**config.mk**
```make
export PLATFORM = ihp-sg13g2
export DESIGN_NAME = gcm_ctr_pair_gen
export DESIGN_NICKNAME = d
export VERILOG_FILES = /design/src/rtl/gcm_pkg.sv /design/src/rtl/gcm_pipe_reg.sv /design/src/rtl/gcm_ctr_pair_gen.sv
export SDC_FILE = /design/constraint.sdc
export NUM_CORES = 1
export LEC_CHECK = 0
export BUFFER_PORTS_ARGS = -buffer_cell sg13g2_buf_1
export CAP_MARGIN = 20
export CORE_ASPECT_RATIO = 0.9
export CORE_MARGIN = 25
export CORE_UTILIZATION = 27
export DETAILED_ROUTE_END_ITERATION = 12
export GPL_TIMING_DRIVEN = 0
export PLACE_DENSITY = 0.42
export SKIP_CTS_REPAIR_TIMING = 1
export SLEW_MARGIN = 20
export SYNTH_ARGS = -nofsm -noshare
export SYNTH_HDL_FRONTEND = slang
export SYNTH_HIERARCHICAL = 1
export SYNTH_SLANG_ARGS = --single-unit
```
**constraint.sdc**
```tcl
create_clock -name clk -period 1.9 [get_ports clk]
set_input_delay 0.19 -clock clk [delete_from_list [all_inputs] [get_ports clk]]
set_output_delay 0.19 -clock clk [all_outputs]
set_load 0.01 [all_outputs]
```
**src/rtl/gcm_pkg.sv**
```systemverilog
// Shared constants and types for the GCM counter-pair generator.
// Word-phase codes, FSM encoding and the registered output word layout.
package gcm_pkg;

    localparam int unsigned GCM_IV_W   = 96;
    localparam int unsigned GCM_CTR_W  = 32;
    localparam int unsigned GCM_BLK_W  = GCM_IV_W + GCM_CTR_W;
    localparam int unsigned GCM_TEXT_W = 289;
    localparam int unsigned GCM_PHS_W  = 4;

    localparam logic [GCM_PHS_W-1:0] PKT_FIRST_WORD  = 4'd1;
    localparam logic [GCM_PHS_W-1:0] PKT_SECOND_WORD = 4'd2;
    localparam logic [GCM_PHS_W-1:0] PKT_INNER_WORD  = 4'd4;

    typedef enum logic {
        IDLE,
        IN_PKT
    } ctr_fsm_e;

    typedef struct packed {
        logic [GCM_TEXT_W-1:0]  text;
        logic [GCM_PHS_W-1:0]   state;
        logic                   last;
        logic [2*GCM_BLK_W-1:0] ctr;
        logic [GCM_BLK_W-1:0]   j0;
    } gcm_out_word_t;

    function automatic logic [GCM_BLK_W-1:0] gcm_ctr_block(
        input logic [GCM_IV_W-1:0]  iv,
        input logic [GCM_CTR_W-1:0] ctr
    );
        return {iv, ctr};
    endfunction

endpackage

```
**src/rtl/gcm_pipe_reg.sv**
```systemverilog
// Single-stage valid/ready register; upstream ready is combinational from the
// held valid and downstream ready, so a full stage can still pass one word per cycle.
module gcm_pipe_reg #(
    parameter int unsigned Width = 8
) (
    input  logic             clk,
    input  logic             rst,
    input  logic             up_valid,
    input  logic [Width-1:0] up_data,
    output logic             up_ready,
    output logic             dn_valid,
    output logic [Width-1:0] dn_data,
    input  logic             dn_ready
);

    logic             valid_q;
    logic [Width-1:0] data_q;

    assign up_ready = !valid_q || dn_ready;
    assign dn_valid = valid_q;
    assign dn_data  = data_q;

    // An accepted word that produces no output still advances the stage,
    // clearing valid when the held word leaves in the same cycle.
    always_ff @(posedge clk) begin
        if (rst) begin
            valid_q <= 1'b0;
            data_q  <= '0;
        end else if (up_ready) begin
            valid_q <= up_valid;
            if (up_valid) begin
                data_q <= up_data;
            end
        end
    end

endmodule

```
**src/rtl/gcm_ctr_pair_gen.sv**
```systemverilog
// Tags each packet word with two GCM counter blocks {IV, ctr} and {IV, ctr+1}
// plus J0, tracking packet framing and flagging protocol errors.
module gcm_ctr_pair_gen
    import gcm_pkg::*;
#(
    parameter int unsigned          IV_LSB   = 160,
    parameter logic [GCM_CTR_W-1:0] CTR_INIT = 32'd2
) (
    input  logic                   clk,
    input  logic                   rst,
    input  logic [GCM_TEXT_W-1:0]  i_text,
    input  logic [GCM_PHS_W-1:0]   i_state,
    input  logic                   i_last,
    input  logic                   i_valid,
    output logic                   o_ready,
    output logic [GCM_TEXT_W-1:0]  o_text,
    output logic [GCM_PHS_W-1:0]   o_state,
    output logic                   o_last,
    output logic [2*GCM_BLK_W-1:0] o_ctr,
    output logic [GCM_BLK_W-1:0]   o_j0,
    output logic                   o_valid,
    input  logic                   i_ready,
    output logic                   o_err
);

    ctr_fsm_e               state_q, state_d;
    logic [GCM_IV_W-1:0]    iv_q, iv_d;
    logic [GCM_CTR_W-1:0]   ctr_q, ctr_d;
    logic                   err_q;

    logic                   accept;
    logic                   is_first;
    logic                   is_cont;
    logic                   emit;
    logic                   bad_word;
    logic [GCM_IV_W-1:0]    blk_iv;
    logic [GCM_CTR_W-1:0]   blk_ctr;
    logic [GCM_CTR_W-1:0]   blk_ctr_nxt;
    gcm_out_word_t          up_word;
    gcm_out_word_t          dn_word;

    assign accept   = i_valid && o_ready;
    assign is_first = (i_state == PKT_FIRST_WORD);
    assign is_cont  = (i_state == PKT_SECOND_WORD) || (i_state == PKT_INNER_WORD);

    always_ff @(posedge clk) begin
        if (rst) begin
            state_q <= IDLE;
            iv_q    <= '0;
            ctr_q   <= CTR_INIT;
            err_q   <= 1'b0;
        end else begin
            state_q <= state_d;
            iv_q    <= iv_d;
            ctr_q   <= ctr_d;
            err_q   <= err_q | bad_word;
        end
    end

    always_comb begin
        state_d = state_q;
        if (accept) begin
            unique case (state_q)
                IDLE: begin
                    if (is_first && !i_last) begin
                        state_d = IN_PKT;
                    end
                end
                IN_PKT: begin
                    // A FIRST word mid-packet restarts framing exactly as from IDLE.
                    if (is_first) begin
                        state_d = i_last ? IDLE : IN_PKT;
                    end else if (is_cont && i_last) begin
                        state_d = IDLE;
                    end
                end
                default: state_d = IDLE;
            endcase
        end
    end

    always_comb begin
        emit     = 1'b0;
        bad_word = 1'b0;
        if (accept) begin
            unique case (state_q)
                IDLE: begin
                    emit     = is_first;
                    bad_word = !is_first;
                end
                IN_PKT: begin
                    emit     = is_first || is_cont;
                    bad_word = !is_cont;
                end
                default: begin
                    emit     = 1'b0;
                    bad_word = 1'b1;
                end
            endcase
        end
    end

    // A FIRST word forms its blocks from its own IV and CTR_INIT directly, so
    // nothing waits on the latched values during a restart.
    always_comb begin
        blk_iv      = is_first ? i_text[IV_LSB +: GCM_IV_W] : iv_q;
        blk_ctr     = is_first ? CTR_INIT : ctr_q;
        blk_ctr_nxt = blk_ctr + 32'd1;
        iv_d        = (accept && is_first) ? blk_iv : iv_q;
        ctr_d       = emit ? (blk_ctr + 32'd2) : ctr_q;

        up_word.text  = i_text;
        up_word.state = i_state;
        up_word.last  = i_last;
        up_word.ctr   = {gcm_ctr_block(blk_iv, blk_ctr), gcm_ctr_block(blk_iv, blk_ctr_nxt)};
        up_word.j0    = gcm_ctr_block(blk_iv, 32'd1);
    end

    gcm_pipe_reg #(
        .Width($bits(gcm_out_word_t))
    ) u_out_reg (
        .clk      (clk),
        .rst      (rst),
        .up_valid (emit),
        .up_data  (up_word),
        .up_ready (o_ready),
        .dn_valid (o_valid),
        .dn_data  (dn_word),
        .dn_ready (i_ready)
    );

    assign o_text  = dn_word.text;
    assign o_state = dn_word.state;
    assign o_last  = dn_word.last;
    assign o_ctr   = dn_word.ctr;
    assign o_j0    = dn_word.j0;
    assign o_err   = err_q;

endmodule

```
# ---- After elaboration in Yosys (flattened, before gate mapping)
# Cells that the tools add are included.
dict set report op_classes {
  mux 11
  reduce_logical 12
  add_sub_neg 2
  n_eq_ne 3
  bitwise_logic 2
}
# operator count
set ops {}
lappend ops {{$mux 96} 1}
lappend ops {{$add 32x1->32 const B} 1}
lappend ops {{$add 32x2->32 const B} 1}
lappend ops {{$mux 32} 1}
lappend ops {{$mux 1} 6}
lappend ops {{$pmux 1 s2} 3}
lappend ops {{$eq 4x1->1 const B} 1}
lappend ops {{$eq 4x2->1 const B} 1}
lappend ops {{$eq 4x3->1 const B} 1}
lappend ops {{$logic_and 1x1->1} 4}
lappend ops {{$logic_not 1->1} 4}
lappend ops {{$logic_or 1x1->1} 3}
lappend ops {{$reduce_and 2->1} 1}
lappend ops {{$not 1->1} 1}
lappend ops {{$or 1x1->1} 1}
dict set report word_totals {
  word_cells 36
  regBits 778
  in_bits 298
  out_inout_bits 681
}

# ---- Logic depth before layout (Yosys ltp)
# Gate-level depths: netlist of the first run.
dict set report logic_depth {
  depth_word 6
  mapped_depth 14
  depth_no_buf 7
}

# ---- By module
# Netlist of the first run, hierarchy kept.
# mod cells_each n_inst area_per_inst_um2 seq_area_each_um2
set modules_own_cells {}
lappend modules_own_cells {gcm_pipe_reg 2948 1 62422.6 33263.4}
lappend modules_own_cells {gcm_ctr_pair_gen 971 1 15094.0 6368.5}

# ---- Worst setup path before layout of the first run
# OpenSTA, ideal clock, no wires.
dict set report synth_path {
  kind {input to register}
  startpoint {in i_state[1]}
  endpoint {reg u_out_reg.data_q[174] (netlist: u_out_reg/dn_data[174])}
  arrival_ns 1.470
  setup_ns 0.122
  path_stages 14
  path_slack_ns 0.308
  n_path_buf 8
  required_ns 1.778
  path_cell_list {buf_8 -> or2_1 -> buf_4 -> o21ai_1 -> nand3_1 -> buf_4 -> inv_1 -> buf_2 -> and2_1 -> buf_8 -> buf_16 -> buf_16 -> buf_16 -> mux2_1}
}
dict set report synth_via {
  elab_chain_cells 6
  word_cells_on_any_way 9
  cone_classes {eq/ne: 3; mux: 3; reduce/logical: 3}
}
# element line_no
set synth_lines {}
lappend synth_lines {{start, declared} gcm_ctr_pair_gen.sv:12} ;# input logic [GCM_PHS_W-1:0] i_state,
lappend synth_lines {{$eq 4x2->1 or $eq 4x3->1 (tied branches)} gcm_ctr_pair_gen.sv:44} ;# assign is_cont = (i_state == PKT_SECOND_WORD) || (i_state == PKT_INNER_WORD);
lappend synth_lines {{$logic_or 1x1->1} gcm_ctr_pair_gen.sv:44}
lappend synth_lines {{$logic_or 1x1->1} gcm_ctr_pair_gen.sv:92} ;# emit = is_first || is_cont;
lappend synth_lines {{$pmux 1 s2 *} gcm_ctr_pair_gen.sv:86} ;# unique case (state_q)
lappend synth_lines {{$mux 1 *} gcm_ctr_pair_gen.sv:85} ;# if (accept) begin
lappend synth_lines {{named net emit} gcm_ctr_pair_gen.sv:34} ;# logic emit;
lappend synth_lines {{$reduce_and 2->1 (no line) *} n/a}
lappend synth_lines {{end signal, assigned} gcm_pipe_reg.sv:32} ;# data_q <= up_data;
lappend synth_lines {{end, declared} gcm_pipe_reg.sv:17} ;# logic [Width-1:0] data_q;
# Mark *: on every way through the listed nets, which the timed path passes. The rest lies on a longest branch.
# A chain may end at the register's enable or synchronous reset.

# ---- Worst setup path after layout of the first run
dict set report layout_path {
  startpoint {in i_state[1]}
  endpoint {reg u_out_reg.data_q[351] (netlist: u_out_reg/dn_data[351])}
}
dict set report layout_via {
  word_cells_on_any_way 9
  cone_classes {eq/ne: 3; mux: 3; reduce/logical: 3}
}
# element line_no
set layout_rtl {}
lappend layout_rtl {{$eq 4x1->1} gcm_ctr_pair_gen.sv:43} ;# assign is_first = (i_state == PKT_FIRST_WORD);
lappend layout_rtl {{$mux 96} gcm_ctr_pair_gen.sv:106} ;# blk_iv = is_first ? i_text[IV_LSB +: GCM_IV_W] : iv_q;
lappend layout_rtl {{named net blk_iv[63]} gcm_ctr_pair_gen.sv:36} ;# logic [GCM_IV_W-1:0] blk_iv;
# The timed path passes the listed nets, and every way through them passes these cells.

==> results of run 1 <==
## flip-flops by register name, indices dropped and copies added, names as in the netlist
register and flops:
state_q 1, ctr_q 32, o_err 1, iv_q 96, u_out_reg/dn_data 678, u_out_reg/dn_valid 1
## cells in the final DEF (no fill, tap or decap), types with 26 or more instances in the layout
cell,Yosys,layout
a21oi_1,127,127
and2_1,27,27
buf_1,134,1324
buf_16,59,212
buf_2,75,103
buf_4,17,53
buf_8,40,70
dfrbpq_1,809,808
dlygate4sd3_1,0,288
inv_1,26,26
mux2_1,791,791
nand2_1,217,216
nor2_1,50,49
nor2b_1,1357,1356
tiehi,2,810
tielo,1,31
## how the worst max path moves through the flow
| stage | to | from | cells after the start | slack, ps |
|---|---|---|---|---|
| after detailed placement | u_out_reg/dn_data[351] | i_state[0] | 14 | -1160 |
| after floorplan | u_out_reg/dn_data[174] | i_state[1] | 14 | 310 |
| after global routing | u_out_reg/dn_data[257] | u_out_reg/dn_valid | 16 | -60 |
| after global placement | u_out_reg/dn_data[177] | i_state[0] | 15 | -490 |
| final | u_out_reg/dn_data[351] | i_state[1] | 14 | 70 |
| after CTS | u_out_reg/dn_data[659] | u_out_reg/dn_valid | 15 | -680 |
## area by class of cell
cell class | instances | area, um2 | area share (%)
clock buffer | 130 | 5900 | 5.59
buffer | 325 | 5570 | 5.28
clock inverter | 1 | 5.44 | 0.00516
antenna | 11 | 59.9 | 0.0568
sequential | 809 | 39600 | 37.6
timing repair buffer | 1595 | 15800 | 15.0
tie | 841 | 6100 | 5.79
multi-input combinational | 2756 | 32200 | 30.5
inverter | 26 | 154 | 0.146
## worst max-delay path: stages
cell	delay, ps
buf_1	150
buf_8	130
or2_1	110
buf_4	90
nor2_1	50
buf_2	140
buf_8	130
buf_2	110
buf_4	180
buf_2	160
buf_2	180
mux2_1	240
nor2b_1	100
mux2_1	120
## where the power goes
| group | internal [mW] | switching (mW) |
|---|---|---|
| Combinational | 1.02 | 1.18 |
| Clock | 9.92 | 5.66 |
| Sequential | 23.2 | 0.0232 |
## cell usage after synthesis
| library cell | number |
|---|---|
| mux2_1 | 791 |
| buf_1 | 134 |
| buf_4 | 17 |
| dfrbpq_1 | 809 |
| nand2b_1 | 6 |
| and3_1 | 3 |
| nor3_2 | 1 |
| o21ai_1 | 18 |
| or2_1 | 4 |
| or3_1 | 1 |
| nand3b_1 | 7 |
| nor2b_1 | 1357 |
| xnor2_1 | 20 |
| nand2b_2 | 1 |
| nor4_1 | 7 |
| nand3_1 | 20 |
| tiehi | 2 |
| nor2_2 | 1 |
| a21o_1 | 4 |
| nor3_1 | 25 |
| a221oi_1 | 3 |
| and2_1 | 27 |
| inv_1 | 26 |
| nor2_1 | 50 |
| a21oi_1 | 127 |
| buf_8 | 40 |
| nand2_2 | 1 |
| xor2_1 | 14 |
| nor4_2 | 5 |
| and4_1 | 10 |
| nand4_1 | 24 |
| nand2_1 | 217 |
| a21oi_2 | 7 |
| tielo | 1 |
| and2_2 | 1 |
| buf_16 | 59 |
| or4_1 | 4 |
| buf_2 | 75 |
## stage by stage
stage,utilization (%),setup slack [ps],cells
after CTS,34.5,-682,6150
after global routing,36.9,-57.2,6483
after floorplan,-,308,4757
final,36.9,72.4,6494
after global placement,31.7,-492,5735
after detailed placement,32.5,-1160,6019
## layer usage
| metal | global-route usage (%) | wire length, um |
|---|---|---|
| Metal2 | 20.3 | 126000 |
| Metal3 | 16.9 | 126000 |
| Metal4 | 0.153 | 3290 |
| Metal5 | 0 | 64 |
## cells by family after synthesis
logic type,count (synthesis),share of synthesized area [%]
AND/OR/NAND/NOR,1772,20.4
flip-flops,809,51.1
buffers and inverters,351,7.30
multiplexers,791,18.5
other,3,0.0281
AO/OA/AOI/OAI,159,1.95
XOR/XNOR,34,0.637
==> flow_summary_export.csv, run 1 <==
group,metric,value,unit
logic_synthesis,synth-warning-count,4,
critical_path,cp.required,2160,ps
pwr,finalPower,41.0,mW
logic_synthesis,synth.avg_cell_area,19.8,um2
placed_design,gp_congestion,0.592,
logic_synthesis,netlist_area,0.0775,mm2
sta,hold_viol,0,
worst_hold_path,whs_path_depth,2,
global_route,grt_usage,9.27,%
global_route,grt_pass1_vias,35691,
floorplanning,core_area,0.286,mm2
pwr,irDropWorstVdd,0.00804,V
finish,fin_nets,6771,
sta,slew_viol_final,0,
worst_hold_path,min_from,"i_last",
sta,period_share,96.2,%
logic_synthesis,ys_ff_latch,809,
placed_design,portBuffers,978,
clocking,clk_pin_slew_worst_paths,30,ps
floorplanning,die_w,615,um
logic_synthesis,synth_cell_type_count,38,
placed_design,placed_cell_area,0.0928,mm2
global_route,grt-ovfl-total,0,
floorplanning,io_pins,979,
finish,syn_to_final_growth,36.0,%
critical_path,cp-start-kind,"input pin",
sta,relSlewSlack,75.5,%
sta,min_period,1830,ps
finish,design_area,0.105,mm2
clocking,cts_root_buf,"buf_16",
clocking,clockBufferDepth,3,
routing,ant_nets,0,
worst_hold_path,min_path_type,"in2reg",
global_route,grt_max_degree,17,
routing,drt_iter0_drc,1333,
routing,wl,255000,um
clocking,clock_sinks,809,
critical_path,arrival,2090,ps
placed_design,place_hpwl,211000,um
outcome,violations,"fanout limit",
sta,worstMarginPinSlew,614,ps
sta,rsz0062_at_grt,"true",
global_route,antenna_found_initial,12,
pwr,powerDensity,389,mW/mm2
clocking,cts_made_buffers,119,
critical_path,r2r-end,"u_out_reg/dn_data[672]",
critical_path,crit_type,"in2reg",
worst_hold_path,hold_end,"state_q",
sta,skew,23.6,ps
floorplanning,rows,134,
critical_path,end_kind,"flip-flop",
critical_path,cp_max_fo,9,
critical_path,rrSetupSlack,80,ps
logic_synthesis,synth_seq_area_share,51.1,%
floorplanning,start_util,27.1,%
critical_path,reg2reg_from,"state_q",
outcome,status,"complete, but fails checks",
sta,drv_fanout,5,
logic_synthesis,synth.largest_area_cell,"dfrbpq_1",
logic_synthesis,synthCells,3919,
logic_synthesis,netlist.area_leader.share,51.1,%
routing,drc,0,
floorplanning,tap_cells,0,
routing,viasPerCell,5.16,
sta,fin_tns_setup,0,ps
finish,drive_gt1_share,7.11,%
sta,setup_viol,0,
pwr,p_leak,11900,nW
floorplanning,die-area,0.343,mm2
routing,num_vias,33535,
floorplanning,die_height,558,um
sta,fmax,547,MHz
critical_path,r2r_cells,16,
clocking,cts_tree,"built",
logic_synthesis,synth_area_leaders,"dfrbpq_1 (51%), mux2_1 (19%), nor2b_1 (16%)",
routing,dr.pass1.iters,4,
sta,whs,77.4,ps
clocking,htree_levels,4,
finish,n_fill_cell,18127,
routing,detail_route.wl_per_cell,39.3,um
job,maxCapViolations,0,
clocking,clock_latency,390,ps
global_route,grt_pass1_wl,340000,um
Note: power is estimated with default switching activity, not from simulation.
==> inputs of run 2 (changes only) <==
CORE_MARGIN = 20   (was 25)
==> flow_summary_export.csv, run 2 (synthesis gave the netlist of run 1 again) <==
group,metric,value,unit
floorplanning,start_util,27.3,%
sta,relSlewSlack,70.3,%
finish,layout_commonest_cell,"nor2b_1",
finish,fin_nets,6822,
finish,final_cell_mix,"nor2b_1 (1356), buf_1 (1332), tiehi (810), dfrbpq_1 (807), mux2_1 (791)",
clocking,clock_latency,390,ps
routing,detail_route.wl_per_cell,39.0,um
routing,drc,0,
routing,wl_metal2,124000,um
floorplanning,tap_cells,0,
sta,fin_tns_setup,-2.04,ps
finish,syn_to_final_growth,39.8,%
routing,viasPerCell,5.19,
routing,wl_metal4,3300,um
critical_path,crit_start,"i_state[2]",
floorplanning,rows,133,
critical_path,r2r_cells,18,
floorplanning,die_height,548,um
clocking,cts_root_buf,"buf_16",
outcome,status,"complete, but fails checks",
clocking,clockBufferDepth,3,
pwr,comb_power_share,5.5,%
critical_path,reg2reg_from,"u_out_reg/dn_valid",
clocking,htree_levels,4,
pwr,irDropWorstVdd,0.0104,V
critical_path,end_kind,"flip-flop",
floorplanning,die_w,605,um
critical_path,cp-start-kind,"input pin",
worst_hold_path,hold_end,"u_out_reg/dn_data[526]",
routing,ant_nets,0,
routing,dr.pass1.iters,4,
sta,fin_ws,-2.04,ps
sta,hold_viol,0,
placed_design,portBuffers,978,
routing,num_vias,33943,
finish,largest_register_ffs,678,
sta,slew_viol_final,0,
critical_path,cp_max_fo,8,
pwr,powerDensity,379,mW/mm2
critical_path,arrival,2170,ps
worst_hold_path,min_from,"i_text[137]",
global_route,grt_pass1_vias,35993,
pwr,finalPower,41.1,mW
worst_hold_path,whs_path_depth,3,
clocking,clk_pin_slew_worst_paths,30,ps
sta,drv_fanout,3,
placed_design,gp_congestion,0.594,
routing,wl,255000,um
finish,drive_gt1_share,7.71,%
pwr,switching_power,6.89,mW
global_route,grt_max_degree,17,
pwr,pwr-share-seq,56.5,%
sta,worstMarginPinSlew,745,ps
placed_design,place_hpwl,207000,um
floorplanning,die-area,0.332,mm2
pwr,switching_share,16.8,%
global_route,grt_pass1_wl,341000,um
finish,n_fill_cell,17802,
clocking,clock_sinks,809,
sta,min_period,1900,ps
sta,skew,14.9,ps
critical_path,r2r-end,"u_out_reg/dn_data[663]",
floorplanning,io_pins,979,
critical_path,cp.required,2170,ps
global_route,grt_usage,9.58,%
critical_path,crit_type,"in2reg",
sta,period_share,100,%
pwr,p_clk_share,38.0,%
sta,fmax,526,MHz
global_route,antenna_found_initial,9,
routing,drt_iter0_drc,1209,
sta,rsz0062_at_grt,"true",
outcome,violations,"fanout limit, setup timing",
sta,setup_viol,1,
global_route,grt-ovfl-total,0,
pwr,p_leak,11700,nW
sta,whs,128,ps
job,maxCapViolations,0,
critical_path,rrSetupSlack,20,ps
pwr,power.internal,34.1,mW
floorplanning,core_area,0.284,mm2
clocking,cts_made_buffers,119,
worst_hold_path,min_path_type,"in2reg",
clocking,cts_tree,"built",
routing,wl_metal3,127000,um
run 2: cell types whose count changed in the layout (fill, tap and decap cells not counted), sizes merged:
cell and delta:
buf +50, antennanp -4, dlygate4sd3 +1
run 2: power by group through the flow:
stage / combinational (mW) / sequential (mW) / clock [mW]
global placement: 1.69 / 23.4 / 0
global route: 2.51 / 23.2 / 16.5
CTS: 1.83 / 23.2 / 15.8
finish: 2.26 / 23.2 / 15.6
floorplan: 1.01 / 23.4 / 0
detailed placement: 1.82 / 23.4 / 0
run 2: per-stage QoR:
| stage | cells | worst slack [ps] | util, % | instance area [um2] |
|---|---|---|---|---|
| detailed placement | 6018 | -1160 | 32.7 | 92800 |
| CTS | 6149 | -894 | 34.8 | 98700 |
| floorplan | 4757 | 308 | - | 83600 |
| finish | 6541 | -2.04 | 38.2 | 108000 |
| global placement | 5735 | -458 | 32.0 | 90700 |
| global route | 6540 | -146 | 38.2 | 108000 |
run 2: per-layer routing:
metal	share of wire (%)	global-route usage (%)
Metal5	0.020	0
Metal4	1.3	0.0899
Metal3	50	17.6
Metal2	49	20.9
run 2: worst max-delay path by stage:
stage                             end  slack [ps]
6_report       u_out_reg/dn_data[383]          -2
5_1_grt        u_out_reg/dn_data[316]        -150
4_1_cts        u_out_reg/dn_data[663]        -890
3_5_place_dp   u_out_reg/dn_data[383]       -1160
3_3_place_gp   u_out_reg/dn_data[205]        -460
2_1_floorplan  u_out_reg/dn_data[174]         310
run 2: area by class of cell:
| class | instances | area, um2 | share of cell area [%] |
|---|---|---|---|
| diodes | 7 | 38.1 | 0.0352 |
| clock inverters | 1 | 5.44 | 0.00502 |
| flip-flops and latches | 809 | 39600 | 36.6 |
| tie cells | 841 | 6100 | 5.63 |
| plain buffers | 315 | 5250 | 4.84 |
| multi-input cells | 2756 | 32200 | 29.7 |
| inverters | 26 | 154 | 0.142 |
| clock buffers | 130 | 5900 | 5.44 |
| repair buffers | 1656 | 19100 | 17.6 |
run 2: worst max-delay path: stages:
cell and delay [ps]:
buf_1 170, buf_8 140, nand2b_1 90, buf_4 100, nor2_1 60, buf_2 130, buf_4 180, buf_2 130
buf_4 170, buf_2 150, buf_4 170, mux2_1 240, nor2b_1 110, mux2_1 120
==> inputs of run 3 (changes only) <==
PLACE_DENSITY = 0.44   (was 0.42)
clock period = 1.7 ns   (was 1.9 ns; I/O delays follow)
==> flow_summary_export.csv, run 3 (synthesis gave the netlist of run 1 again) <==
group,metric,value,unit
sta,worstMarginPinSlew,762,ps
global_route,grt_pass1_wl,335000,um
floorplanning,die-area,0.332,mm2
sta,slew_viol_final,0,
sta,skew,12.9,ps
floorplanning,start_util,27.3,%
sta,rsz0062_at_grt,"true",
pwr,finalPower,45.8,mW
floorplanning,die_w,605,um
sta,fin_tns_setup,-42430,ps
global_route,grt_max_degree,17,
global_route,grt-ovfl-total,0,
routing,ant_nets,0,
critical_path,arrival,2170,ps
floorplanning,io_pins,979,
finish,syn_to_final_growth,40.2,%
floorplanning,die_height,548,um
clocking,clock_latency,380,ps
outcome,status,"complete, but fails checks",
clocking,clock_sinks,809,
worst_hold_path,min_path_type,"in2reg",
routing,drc,0,
pwr,irDropWorstVdd,0.0252,V
routing,num_vias,33616,
routing,wl_metal3,125000,um
sta,fmax,523,MHz
finish,fin_nets,6840,
global_route,antenna_found_initial,8,
pwr,p_leak,11700,nW
sta,relSlewSlack,69.6,%
global_route,grt_pass1_vias,35528,
sta,period_share,113,%
finish,design_area,0.109,mm2
placed_design,place_hpwl,205000,um
placed_design,pre_cts_slack,-1320,ps
placed_design,gp_congestion,0.598,
clocking,htree_levels,4,
clocking,cts_tree,"built",
floorplanning,tap_cells,0,
routing,viasPerCell,5.13,
finish,drive_gt1_share,7.72,%
finish,layout_commonest_cell,"nor2b_1",
sta,hold_viol,0,
critical_path,crit_type,"reg2reg",
clocking,clockBufferDepth,3,
job,maxCapViolations,0,
clocking,cts_root_buf,"buf_16",
routing,detail_route.wl_per_cell,38.3,um
sta,setup_viol,589,
routing,dr.pass1.iters,4,
routing,wl,251000,um
critical_path,cp-start-kind,"flip-flop",
finish,largest_register_ffs,678,
critical_path,cp.required,1950,ps
placed_design,portBuffers,978,
critical_path,end_kind,"flip-flop",
routing,wl_metal4,2650,um
finish,final_cell_mix,"nor2b_1 (1357), buf_1 (1342), tiehi (810), dfrbpq_1 (808), mux2_1 (791)",
placed_design,placed_cell_area,0.0928,mm2
sta,min_period,1910,ps
clocking,clk_pin_slew_worst_paths,30,ps
floorplanning,core_area,0.284,mm2
sta,drv_fanout,3,
clocking,cts_made_buffers,119,
critical_path,rrSetupSlack,-210,ps
routing,drt_iter0_drc,1287,
floorplanning,rows,133,
routing,wl_metal2,124000,um
outcome,violations,"fanout limit, setup timing",
sta,fin_ws,-213,ps
global_route,grt_usage,9.39,%
critical_path,cp_max_fo,8,
sta,whs,157,ps
pwr,powerDensity,422,mW/mm2
## run 3: changes by cell type in the layout (fill, tap and decap cells not counted), moves of 3 or more
cell / before / now
buf_4: 37 / 22
buf_8: 79 / 90
buf_1: 1332 / 1342
buf_2: 85 / 92
dlygate4sd3_1: 289 / 292
## run 3: final timing paths
path	startpoint	cells past startpoint	endpoint
max	ctr_q[2]	11	u_out_reg/dn_data[157]
min	i_state[3]	3	u_out_reg/dn_data[388]
max reg2reg	ctr_q[2]	11	u_out_reg/dn_data[157]
min reg2reg	o_err	2	o_err
## run 3: area by class of cell
class                      instances  area, um2
sequential                       809      39600
timing repair buffer            1691      20100
buffer                           298       4580
inverter                          26        154
clock inverter                     1       5.44
tie                              841       6100
clock buffer                     130       5900
multi-input combinational       2756      32200
antenna                            5       27.2
fill                           17764     175000
## run 3: layer usage
metal   vias to the layer above  share of wire [%]  GRT usage, %
Metal5                        -             0.0096             0
Metal3                      349                 50          17.2
Metal2                    15339                 49          20.4
Metal4                        4                1.1         0.106
Metal1                    17924                  -             -
## run 3: worst max-delay path, stage by stage (launching register included)
cell and delay [ps]:
dfrbpq_1 210, buf_16 90, and4_1 170, buf_8 80
buf_2 120, and2_2 130, buf_8 80, and3_1 150
nand4_1 330, xnor2_1 160, nor2b_1 140, mux2_1 110
## run 3: where the power goes
part           switching (mW)  internal [mW]  total (mW)
Clock                    6.29           11.1        17.4
Sequential             0.0268           25.9        25.9
Combinational            1.33           1.20        2.52
## run 3: metrics by stage
| step | cells | util (%) |
|---|---|---|
| after global placement | 5735 | 32.0 |
| after global routing | 6552 | 38.3 |
| after detailed placement | 6018 | 32.7 |
| final | 6557 | 38.3 |
| after floorplan | 4757 | - |
| after CTS | 6149 | 34.8 |
